<file path="config.mk">
export PLATFORM = ihp-sg13g2
export DESIGN_NAME = mux_out_skid_reg
export DESIGN_NICKNAME = d
export VERILOG_FILES = /design/src/rtl/mux_out_skid_reg.sv
export SDC_FILE = /design/constraint.sdc
export NUM_CORES = 1
export LEC_CHECK = 0
export BUFFER_PORTS_ARGS = -buffer_cell sg13g2_buf_2
export CAP_MARGIN = 30
export CORE_MARGIN = 20
export CORE_UTILIZATION = 50
export DETAILED_ROUTE_END_ITERATION = 6
export PLACE_DENSITY = 0.75
export SLEW_MARGIN = 20
export SYNTH_ARGS = -nofsm -noshare
export SYNTH_HDL_FRONTEND = slang
export SYNTH_SLANG_ARGS = --single-unit
</file>
<file path="constraint.sdc">
create_clock -name clk -period 1.2 [get_ports clk]
set_input_delay 0.24 -clock clk [delete_from_list [all_inputs] [get_ports clk]]
set_output_delay 0.24 -clock clk [all_outputs]
set_load 0.01 [all_outputs]
</file>
<file path="src/rtl/mux_out_skid_reg.sv">
// mux_out_skid_reg
// Registered pipeline stage that sits directly after the 32-bit 4x1 operand
// mux. It captures the mux output together with the select code that
// produced it. It then hands both to the next datapath stage over a
// valid/ready handshake. A one-entry skid buffer lets in_ready come straight
// from a flop while still sustaining one beat per cycle under back-pressure.
//
// Ports:
//   clk        rising-edge clock
//   reset      synchronous active-high reset
//   in_valid   upstream beat valid
//   in_data    mux output Y
//   in_sel     mux select S that produced in_data
//   in_ready   stage can accept a beat this cycle (registered)
//   out_valid  out_data/out_sel hold a valid beat
//   out_data   registered data to the next stage
//   out_sel    registered select tag
//   out_ready  downstream accepts the beat this cycle
//   xfer_cnt   count of accepted output beats, wraps 255 -> 0
module mux_out_skid_reg #(
  parameter int WIDTH = 32,
  parameter int SEL_W = 2
) (
  input  logic             clk,
  input  logic             reset,
  input  logic             in_valid,
  input  logic [WIDTH-1:0] in_data,
  input  logic [SEL_W-1:0] in_sel,
  output logic             in_ready,
  output logic             out_valid,
  output logic [WIDTH-1:0] out_data,
  output logic [SEL_W-1:0] out_sel,
  input  logic             out_ready,
  output logic [7:0]       xfer_cnt
);

  // State encoding is exactly {main valid, skid valid}, so no separate
  // state register is kept; the valid flags are the state.
  typedef enum logic [1:0] {
    EMPTY   = 2'b00,
    ILLEGAL = 2'b01,
    ONE     = 2'b10,
    FULL    = 2'b11
  } state_t;

  logic [WIDTH-1:0] m_data, m_data_nxt;
  logic [SEL_W-1:0] m_sel, m_sel_nxt;
  logic             m_valid, m_valid_nxt;
  logic [WIDTH-1:0] k_data, k_data_nxt;
  logic [SEL_W-1:0] k_sel, k_sel_nxt;
  logic             k_valid, k_valid_nxt;
  logic             in_ready_q, in_ready_nxt;
  logic [7:0]       cnt_q, cnt_nxt;

  logic   in_xfer;
  logic   out_xfer;
  state_t state;

  assign in_xfer  = in_valid & in_ready_q;
  assign out_xfer = m_valid & out_ready;
  assign state    = state_t'({m_valid, k_valid});

  assign in_ready  = in_ready_q;
  assign out_valid = m_valid;
  assign out_data  = m_data;
  assign out_sel   = m_sel;
  assign xfer_cnt  = cnt_q;

  always_comb begin
    m_data_nxt  = m_data;
    m_sel_nxt   = m_sel;
    m_valid_nxt = m_valid;
    k_data_nxt  = k_data;
    k_sel_nxt   = k_sel;
    k_valid_nxt = k_valid;
    cnt_nxt     = cnt_q;

    case (state)
      // The unreachable (0,1) state falls back to EMPTY and drops the skid.
      EMPTY, ILLEGAL: begin
        k_valid_nxt = 1'b0;
        if (in_xfer) begin
          m_data_nxt  = in_data;
          m_sel_nxt   = in_sel;
          m_valid_nxt = 1'b1;
        end
      end
      ONE: begin
        if (in_xfer && out_xfer) begin
          m_data_nxt = in_data;
          m_sel_nxt  = in_sel;
        end else if (out_xfer) begin
          m_valid_nxt = 1'b0;
        end else if (in_xfer) begin
          // Main is stalled, so the new beat parks in the skid slot.
          k_data_nxt  = in_data;
          k_sel_nxt   = in_sel;
          k_valid_nxt = 1'b1;
        end
      end
      FULL: begin
        // The skid beat is older than anything upstream, so it moves up first.
        if (out_xfer) begin
          m_data_nxt  = k_data;
          m_sel_nxt   = k_sel;
          k_valid_nxt = 1'b0;
        end
      end
      default: begin
      end
    endcase

    if (out_xfer) begin
      cnt_nxt = cnt_q + 8'd1;
    end

    // The stage is ready whenever the skid slot will be free next cycle.
    in_ready_nxt = ~k_valid_nxt;
  end

  always_ff @(posedge clk) begin
    if (reset) begin
      m_data     <= '0;
      m_sel      <= '0;
      m_valid    <= 1'b0;
      k_data     <= '0;
      k_sel      <= '0;
      k_valid    <= 1'b0;
      in_ready_q <= 1'b1;
      cnt_q      <= 8'd0;
    end else begin
      m_data     <= m_data_nxt;
      m_sel      <= m_sel_nxt;
      m_valid    <= m_valid_nxt;
      k_data     <= k_data_nxt;
      k_sel      <= k_sel_nxt;
      k_valid    <= k_valid_nxt;
      in_ready_q <= in_ready_nxt;
      cnt_q      <= cnt_nxt;
    end
  end

endmodule
</file>
==> results of run 1 <==
-- area by class of cell --
class	count	area, um2	area share
tie	79	573	0.0640
clock buffer	17	392	0.0437
multi-input combinational	278	2900	0.324
timing repair buffer	123	1200	0.134
clock inverter	1	5.44	0.000608
inverter	3	16.3	0.00182
sequential	79	3870	0.432
-- cells in the mapped netlist (all sizes together) --
cell / n / share of area
nand3: 3 / 0.0038
a21oi: 35 / 0.067
nand4: 1 / 0.0015
nor2: 78 / 0.079
o21ai: 2 / 0.0025
tiehi: 1 / 0.0010
xnor2: 4 / 0.0081
mux2: 34 / 0.086
buf: 29 / 0.052
nand2b: 1 / 0.0020
or3: 2 / 0.0040
inv: 3 / 0.0023
and2: 2 / 0.0025
dfrbpq: 79 / 0.54
nor3: 37 / 0.048
a22oi: 1 / 0.0015
xor2: 4 / 0.0081
nand2: 73 / 0.089
and4: 1 / 0.0020
-- worst max-delay path, cell delays in order, from the launching register on --
cell	delay [ps]
dfrbpq_1	230
buf_1	150
buf_2	120
-- cell usage in the layout, fill, tap and decap left out --
cell type and instances:
nand2_2 30, nand4_1 1, tiehi 79, buf_2 97, xnor2_1 4, buf_1 17, or3_2 2, nand2b_2 1
nor2_1 78, and4_1 1, mux2_1 34, o21ai_1 2, xor2_1 4, nand2_1 43, nor3_2 1, buf_4 3
nor3_1 36, and2_1 2, nand3_1 3, a21oi_1 5, a21oi_2 30, dfrbpq_1 79, a22oi_1 1, buf_8 23
inv_1 4
-- per-stage QoR --
| stage | instances | util | power, mW |
|---|---|---|---|
| 6_report | 580 | 0.661 | 5.88 |
| 5_1_grt | 580 | 0.661 | 6.08 |
| 3_3_place_gp | 562 | 0.632 | 4.24 |
| 4_1_cts | 580 | 0.661 | 5.93 |
| 2_1_floorplan | 468 | - | 4.05 |
| 3_5_place_dp | 562 | 0.632 | 4.25 |
-- layer usage --
| layer | wire (um) | part of all wire | vias to the layer above |
|---|---|---|---|
| Metal4 | 185 | 0.014 | 2 |
| Metal5 | 7 | 0.00054 | - |
| Metal3 | 5410 | 0.42 | 37 |
| Metal1 | - | - | 1645 |
| Metal2 | 7250 | 0.56 | 1251 |
-- worst max path at each step --
| stage | endpoint | slack, ps | depth (start not counted) |
|---|---|---|---|
| finish | out_valid | 130 | 2 |
| global route | xfer_cnt[7] | 40 | 5 |
| CTS | out_data[14] | 70 | 6 |
| detailed placement | k_data[13] | 40 | 6 |
| global placement | k_data[3] | 80 | 6 |
| floorplan | k_data[10] | 200 | 6 |
-- sequential cells by signal, indices dropped and copies added, names as in the netlist --
| register | cells |
|---|---|
| k_data | 32 |
| in_ready | 1 |
| out_data | 32 |
| out_sel | 2 |
| out_valid | 1 |
| xfer_cnt | 8 |
| k_sel | 2 |
| k_valid | 1 |
-- logic make-up after synthesis --
logic type	after synthesis	synth area share
compound gates	38	0.0711
flops	79	0.539
simple gates	198	0.232
buf+inv	32	0.0546
xor+xnor	8	0.0162
other cells	1	0.00101
mux	34	0.0860
-- where the power goes --
part / total [mW] / switching [mW] / internal, mW
Sequential: 3.74 / 0.0405 / 3.70
Clock: 1.67 / 0.662 / 1.01
Combinational: 0.469 / 0.256 / 0.212
==> impl_metrics.py, run 1 <==
metrics = {
    "outcome": {
        "outcome": "finished with violations",
        "failed_checks": "max-fanout violations",
    },
    "sta": {
        "maxSlewViolCount": 0,
        "drv_fanout": 1,
        "period_needed_ps": 1070,
        "max_slew_margin": 0.924,
        "rsz0062_at_grt": "no",
        "timing.final.crit_share": 0.892,
        "fmax_mhz": 935,
        "setup_viol": 0,
        "hold_violations": 0,
        "fin_ws_ps": 130,
        "hold_slack_ps": 78.3,
        "worstMarginPinSlew_ps": 191,
        "final.setup.tns_ps": 0,
        "skew_ps": 2.76,
    },
    "flow_run": {
        "cap_violations": 0,
    },
    "route": {
        "dr.pass1.iters": 5,
        "wl_per_cell_um": 22.2,
        "first_iter_violations": 176,
        "routed_via_density": 5.06,
        "vias": 2935,
        "drcViolationCount": 0,
        "wl_mm": 12.9,
        "ant_nets": 0,
    },
    "pwr": {
        "power_density_nw_per_um2": 656,
        "vdd_drop_max_mv": 11.2,
        "leakage_nw": 340,
    },
    "floorplanning": {
        "die-area_um2": 25500,
        "taps": 0,
        "start_util": 0.529,
        "io_pins": 82,
        "die_w_um": 160,
        "core_um2": 13600,
        "rows": 30,
        "dieHeight_um": 160,
    },
    "global_route": {
        "grt_busiest_layer": "Metal2",
        "grt_pass1_wl_mm": 20.3,
        "overflow": 0,
        "grt_usage": 0.0700,
        "grtUsagemetal2": 0.183,
        "first_global_vias": 3218,
        "use_metal4": 0,
        "grt_max_degree": 17,
        "antenna_found_initial": 0,
        "metal3_usage": 0.106,
    },
    "clocking": {
        "clk_pin_slew_ps": 30,
        "clock-root-buffer": "buf_4",
        "cts_hold_buf": 0,
        "cts_tree": "done",
        "cts_resized": 0,
        "htreeDepth": 4,
        "cts_buffers": 17,
        "postCtsSetupRepairBufs": 0,
        "clkLatencyLatePin_ps": 330,
        "clkSinkCount": 79,
        "clockBufferDepth": 2,
    },
    "worst_setup_path": {
        "cp_max_fo": 6,
        "crit_start": "out_valid",
        "criticalPathCategory": "flip-flop to output port",
        "rrSetupSlack_ps": 150,
        "r2r-end": "out_data[1]",
        "crit_arrival_ps": 830,
        "cp-end-kind": "output port",
        "start_kind": "flip-flop",
        "reg2reg_depth": 6,
        "required_ps": 960,
        "r2r_start": "k_valid",
    },
    "place": {
        "hpwl_mm": 10.3,
        "dpl_cell_area_um2": 8560,
        "finalWeightedCongestion": 0.520,
        "io_buffer_count": 81,
        "preCtsSetupSlack_ps": 43.9,
    },
    "worst_hold_path": {
        "hold_depth": 3,
        "hold_end": "k_data[23]",
        "hp-start": "in_data[23]",
        "hp-class": "input port to flip-flop",
    },
    "cells_and_area": {
        "syn_to_final_growth_pct": 24.9,
        "drive_gt1_frac": 0.322,
        "nNetsFinal": 619,
        "fill_cells": 677,
        "design_area_um2": 8960,
        "num_antenna_cells": 0,
    },
    "yosys": {
        "syn_avg_cell_area_um2": 18.4,
        "seq_area_frac_synth": 0.539,
        "ys_types": 25,
        "syn_inst": 390,
        "yosysWarnings": 1,
        "syn_area_um2": 7170,
        "synth-seq-cells": 79,
    },
}
(Power assumes the default switching activity.)
==> run 2: changes to the inputs <==
Settings changed: CELL_PAD_IN_SITES_DETAIL_PLACEMENT from default to 1, CELL_PAD_IN_SITES_GLOBAL_PLACEMENT from default to 2, CORE_UTILIZATION 50 to 38, PLACE_DENSITY 0.75 to default, PLACE_DENSITY_LB_ADDON from default to 0.1.
==> run 2 against run 1 <==
Against the previous run: the flow still finishes with violations (max-fanout violations); die area grew 23%; sequential share of layout area decreased by 0.12 points; count of clock-buffer cells in the layout unchanged; total power is 1.0% higher; utilization decreased by 16 points; via count down 0.24%; clock skew grew 1.2 ps; cell area grew 0.28%; highest routed layer is now Metal4.
==> impl_metrics.py, run 2 (same netlist as run 1, synthesis figures left out) <==
metrics = {
    "sta": {
        "drv_fanout": 1,
        "skew_ps": 3.96,
        "timing.final.crit_share": 0.892,
        "worstMarginPinSlew_ps": 221,
        "max_slew_margin": 0.912,
        "setup_viol": 0,
        "period_needed_ps": 1070,
        "hold_violations": 0,
        "fmax_mhz": 934,
        "maxSlewViolCount": 0,
        "fin_ws_ps": 130,
        "final.setup.tns_ps": 0,
        "rsz0062_at_grt": "no",
    },
    "floorplanning": {
        "die_w_um": 177,
        "core_um2": 18100,
        "taps": 0,
        "dieHeight_um": 177,
        "start_util": 0.396,
        "die-area_um2": 31500,
        "rows": 35,
        "io_pins": 82,
    },
    "clocking": {
        "cts_hold_buf": 0,
        "clock-root-buffer": "buf_4",
        "clk_pin_slew_ps": 30,
        "clkLatencyLatePin_ps": 330,
        "clkSinkCount": 79,
        "cts_resized": 0,
        "cts_tree": "done",
        "cts_buffers": 17,
        "postCtsSetupRepairBufs": 0,
        "clockBufferDepth": 2,
        "htreeDepth": 4,
    },
    "global_route": {
        "grt_max_degree": 17,
        "grt_usage": 0.0654,
        "first_global_vias": 3382,
        "grt_pass1_wl_mm": 23.0,
        "antenna_found_initial": 0,
        "overflow": 0,
    },
    "worst_setup_path": {
        "rrSetupSlack_ps": 130,
        "reg2reg_depth": 6,
        "cp_max_fo": 6,
        "start_kind": "flip-flop",
        "cp-end-kind": "output port",
        "crit_start": "out_valid",
        "r2r_start": "out_valid",
        "crit_arrival_ps": 830,
        "r2r-end": "out_data[31]",
        "criticalPathCategory": "flip-flop to output port",
        "required_ps": 960,
    },
    "cells_and_area": {
        "final_util": 0.496,
        "final_common_cell": "buf_2",
        "nNetsFinal": 620,
        "syn_to_final_growth_pct": 25.2,
        "drive_gt1_frac": 0.324,
        "num_antenna_cells": 0,
        "most-common-layout-cells": "96 x buf_2, 79 x dfrbpq_1, 79 x tiehi",
    },
    "outcome": {
        "outcome": "finished with violations",
        "failed_checks": "max-fanout violations",
    },
    "route": {
        "ant_nets": 0,
        "wl_metal4_um": 87,
        "wl_per_cell_um": 25.0,
        "routed_via_density": 5.04,
        "wl_mm": 14.5,
        "wl_metal2_mm": 8.12,
        "first_iter_violations": 69,
        "dr_wl_metal3_mm": 6.34,
        "vias": 2928,
        "dr.pass1.iters": 4,
        "drcViolationCount": 0,
    },
    "pwr": {
        "leakage_nw": 563,
        "power_density_nw_per_um2": 661,
        "vdd_drop_max_mv": 9.52,
    },
    "worst_hold_path": {
        "hold_depth": 3,
        "hold_end": "k_data[20]",
        "hp-start": "in_data[20]",
        "hp-class": "input port to flip-flop",
    },
    "place": {
        "preCtsSetupSlack_ps": 29.1,
        "io_buffer_count": 81,
        "hpwl_mm": 11.3,
        "finalWeightedCongestion": 0.496,
    },
    "flow_run": {
        "cap_violations": 0,
    },
}
==> run 2: changes by cell type in the layout (fill, tap and decap cells not counted) <==
cell / change
buf_8: +1
nand2_2: +1
nand2_1: -1
buf_2: -1
buf_1: +1
==> run 2: worst max path at each step <==
stage	endpoint	slack (ps)
after floorplan	k_data[10]	200
after global routing	out_data[26]	10
after detailed placement	out_data[17]	30
after CTS	out_data[12]	50
after global placement	out_data[17]	60
final	out_valid	130
==> run 2: routing by layer <==
layer,GRT usage,part of all wire,up-vias
Metal1,-,-,1650
Metal3,0.106,0.44,8
Metal4,0,0.0060,0
Metal5,0,0,-
Metal2,0.162,0.56,1270
==> run 2: critical path, stage by stage (launching register included) <==
cell	delay, ps
dfrbpq_1	250
buf_1	140
buf_2	110
==> run 2: cell type report <==
class,count,area [um2]
Clock buffer,17,392
Tie cell,79,573
Multi-Input combinational cell,278,2910
Inverter,3,16.3
Timing Repair Buffer,124,1220
Fill cell,1257,9110
Clock inverter,1,5.44
Sequential cell,79,3870
==> run 2: metrics by stage <==
stage               hold WS (ps)  instances  total power, mW  cell area, um2
floorplan                    277        468             4.05            7740
global placement             287        563             4.26            8580
detailed placement           298        563             4.27            8580
CTS                         61.6        581             6.00            8980
global route                51.5        581             6.16            8980
finish                      74.1        581             5.94            8980
==> run 2: power by group <==
group / internal (mW) / switching, mW
combinational: 0.218 / 0.268
clock: 1.01 / 0.704
sequential: 3.70 / 0.0424
==> run 3: changes to the inputs <==
Settings changed: CORE_ASPECT_RATIO from default to 0.75, REMOVE_ABC_BUFFERS from default to 1.
==> run 3 against run 2 <==
Against the previous run: the flow still finishes with violations (max-fanout violations); via count grew 1.6%; critical path depth up 4; sequential share of layout area decreased by 1.9 points; global-route usage is 0.077 points lower; total power up 20%; worst setup slack worse by 26 ps; cell area increased by 4.5%; largest cell class unchanged; highest routed layer unchanged.
==> impl_metrics.py, run 3 (same netlist as run 1, synthesis figures left out) <==
metrics = {
    "outcome": {
        "outcome": "finished with violations",
        "failed_checks": "max-fanout violations",
    },
    "sta": {
        "timing.final.crit_share": 0.914,
        "rsz0062_at_grt": "yes",
        "hold_slack_ps": 118,
        "fmax_mhz": 912,
        "max_slew_margin": 0.906,
        "drv_fanout": 1,
        "hold_violations": 0,
        "worstMarginPinSlew_ps": 236,
        "final.setup.tns_ps": 0,
        "setup_viol": 0,
        "maxSlewViolCount": 0,
        "skew_ps": 5.82,
        "fin_ws_ps": 104,
        "period_needed_ps": 1100,
    },
    "worst_setup_path": {
        "cp_max_fo": 8,
        "criticalPathCategory": "flip-flop to flip-flop",
        "required_ps": 1350,
        "cp-end-kind": "flip-flop",
        "start_kind": "flip-flop",
        "crit_arrival_ps": 1250,
    },
    "pwr": {
        "p_comb_frac": 0.069,
        "seq_power_share": 0.528,
        "p_sw_frac": 0.165,
        "power.internal_mw": 5.93,
        "p_sw_mw": 1.17,
        "leakage_nw": 546,
        "clkPwrFrac": 0.403,
        "vdd_drop_max_mv": 19.6,
        "p_total_mw": 7.10,
        "power_density_nw_per_um2": 757,
    },
    "route": {
        "wl_metal2_mm": 7.99,
        "vias": 2976,
        "ant_nets": 0,
        "first_iter_violations": 75,
        "wl_per_cell_um": 24.9,
        "dr.pass1.iters": 4,
        "dr_wl_metal3_mm": 6.58,
        "routed_via_density": 5.10,
        "wl_metal4_um": 5,
        "wl_mm": 14.6,
        "drcViolationCount": 0,
    },
    "cells_and_area": {
        "most-common-layout-cells": "92 x buf_2, 79 x dfrbpq_1, 79 x tiehi",
        "syn_to_final_growth_pct": 30.9,
        "drive_gt1_frac": 0.322,
        "final_common_cell": "buf_2",
        "final_util": 0.523,
        "fill_cells": 1192,
        "num_antenna_cells": 0,
        "nNetsFinal": 623,
    },
    "clocking": {
        "clkLatencyLatePin_ps": 300,
        "cts_tree": "done",
        "cts_buffers": 17,
        "htreeDepth": 4,
        "clkSinkCount": 79,
        "clock-root-buffer": "buf_8",
        "cts_hold_buf": 0,
        "clockBufferDepth": 2,
        "clk_pin_slew_ps": 30,
    },
    "global_route": {
        "overflow": 0,
        "antenna_found_initial": 0,
        "first_global_vias": 3506,
        "grt_usage": 0.0646,
        "grt_max_degree": 17,
        "grt_pass1_wl_mm": 23.1,
    },
    "floorplanning": {
        "die_w_um": 199,
        "start_util": 0.399,
        "die-area_um2": 31600,
        "rows": 30,
        "taps": 0,
        "core_um2": 18000,
        "io_pins": 82,
        "dieHeight_um": 159,
    },
    "place": {
        "hpwl_mm": 11.5,
        "finalWeightedCongestion": 0.495,
        "io_buffer_count": 81,
        "preCtsSetupSlack_ps": 0.529,
    },
    "worst_hold_path": {
        "hp-class": "input port to flip-flop",
    },
    "flow_run": {
        "cap_violations": 0,
    },
}
[run 3: cell count changes in the layout (fill, tap and decap cells not counted), sizes merged]
cell / previous run / this run
buf: 141 / 144
[run 3: through the flow]
stage / area [um2] / cells
floorplan: 7360 / 439
global placement: 8610 / 565
detailed placement: 8610 / 565
CTS: 9360 / 583
global route: 9390 / 584
finish: 9390 / 584
[run 3: area by class of cell]
cell class	count	area, um2	share of cell area
multi-input combinational	278	2900	0.309
clock buffer	17	749	0.0798
tie	79	573	0.0611
sequential	79	3870	0.412
timing repair buffer	127	1270	0.135
inverter	3	16.3	0.00174
clock inverter	1	5.44	0.000580
[run 3: final timing paths]
path,startpoint,endpoint,slack (ps),cells past startpoint
min,in_data[17],k_data[17],120,3
max reg2reg,out_valid,out_data[28],100,6
max,out_valid,out_data[28],100,6
min reg2reg,k_data[28],k_data[28],300,2
[run 3: what timing repair did]
action,4_1_cts,5_1_grt
setup buffers,0,1
endpoints found under the setup margin,0,13
gates resized for setup,0,4
[run 3: worst max-delay path, stage by stage, from the launching register on]
cell,delay [ps]
dfrbpq_1,230
and2_1,110
o21ai_1,210
buf_8,150
buf_4,110
nor2_1,50
nor3_1,100
[run 3: power groups by stage]
| stage | sequential [mW] | clock (mW) | combinational, mW |
|---|---|---|---|
| global route | 3.76 | 3.01 | 0.555 |
| CTS | 3.75 | 2.92 | 0.499 |
| floorplan | 3.79 | 0 | 0.208 |
| finish | 3.75 | 2.86 | 0.491 |
| global placement | 3.78 | 0 | 0.492 |
| detailed placement | 3.78 | 0 | 0.498 |
[run 3: metal layers]
layer   share of wire  vias up  global-route usage
Metal5              0        -                   0
Metal1              -     1662                   -
Metal3           0.45        2               0.107
Metal4        0.00034        0                   0
Metal2           0.55     1312               0.156
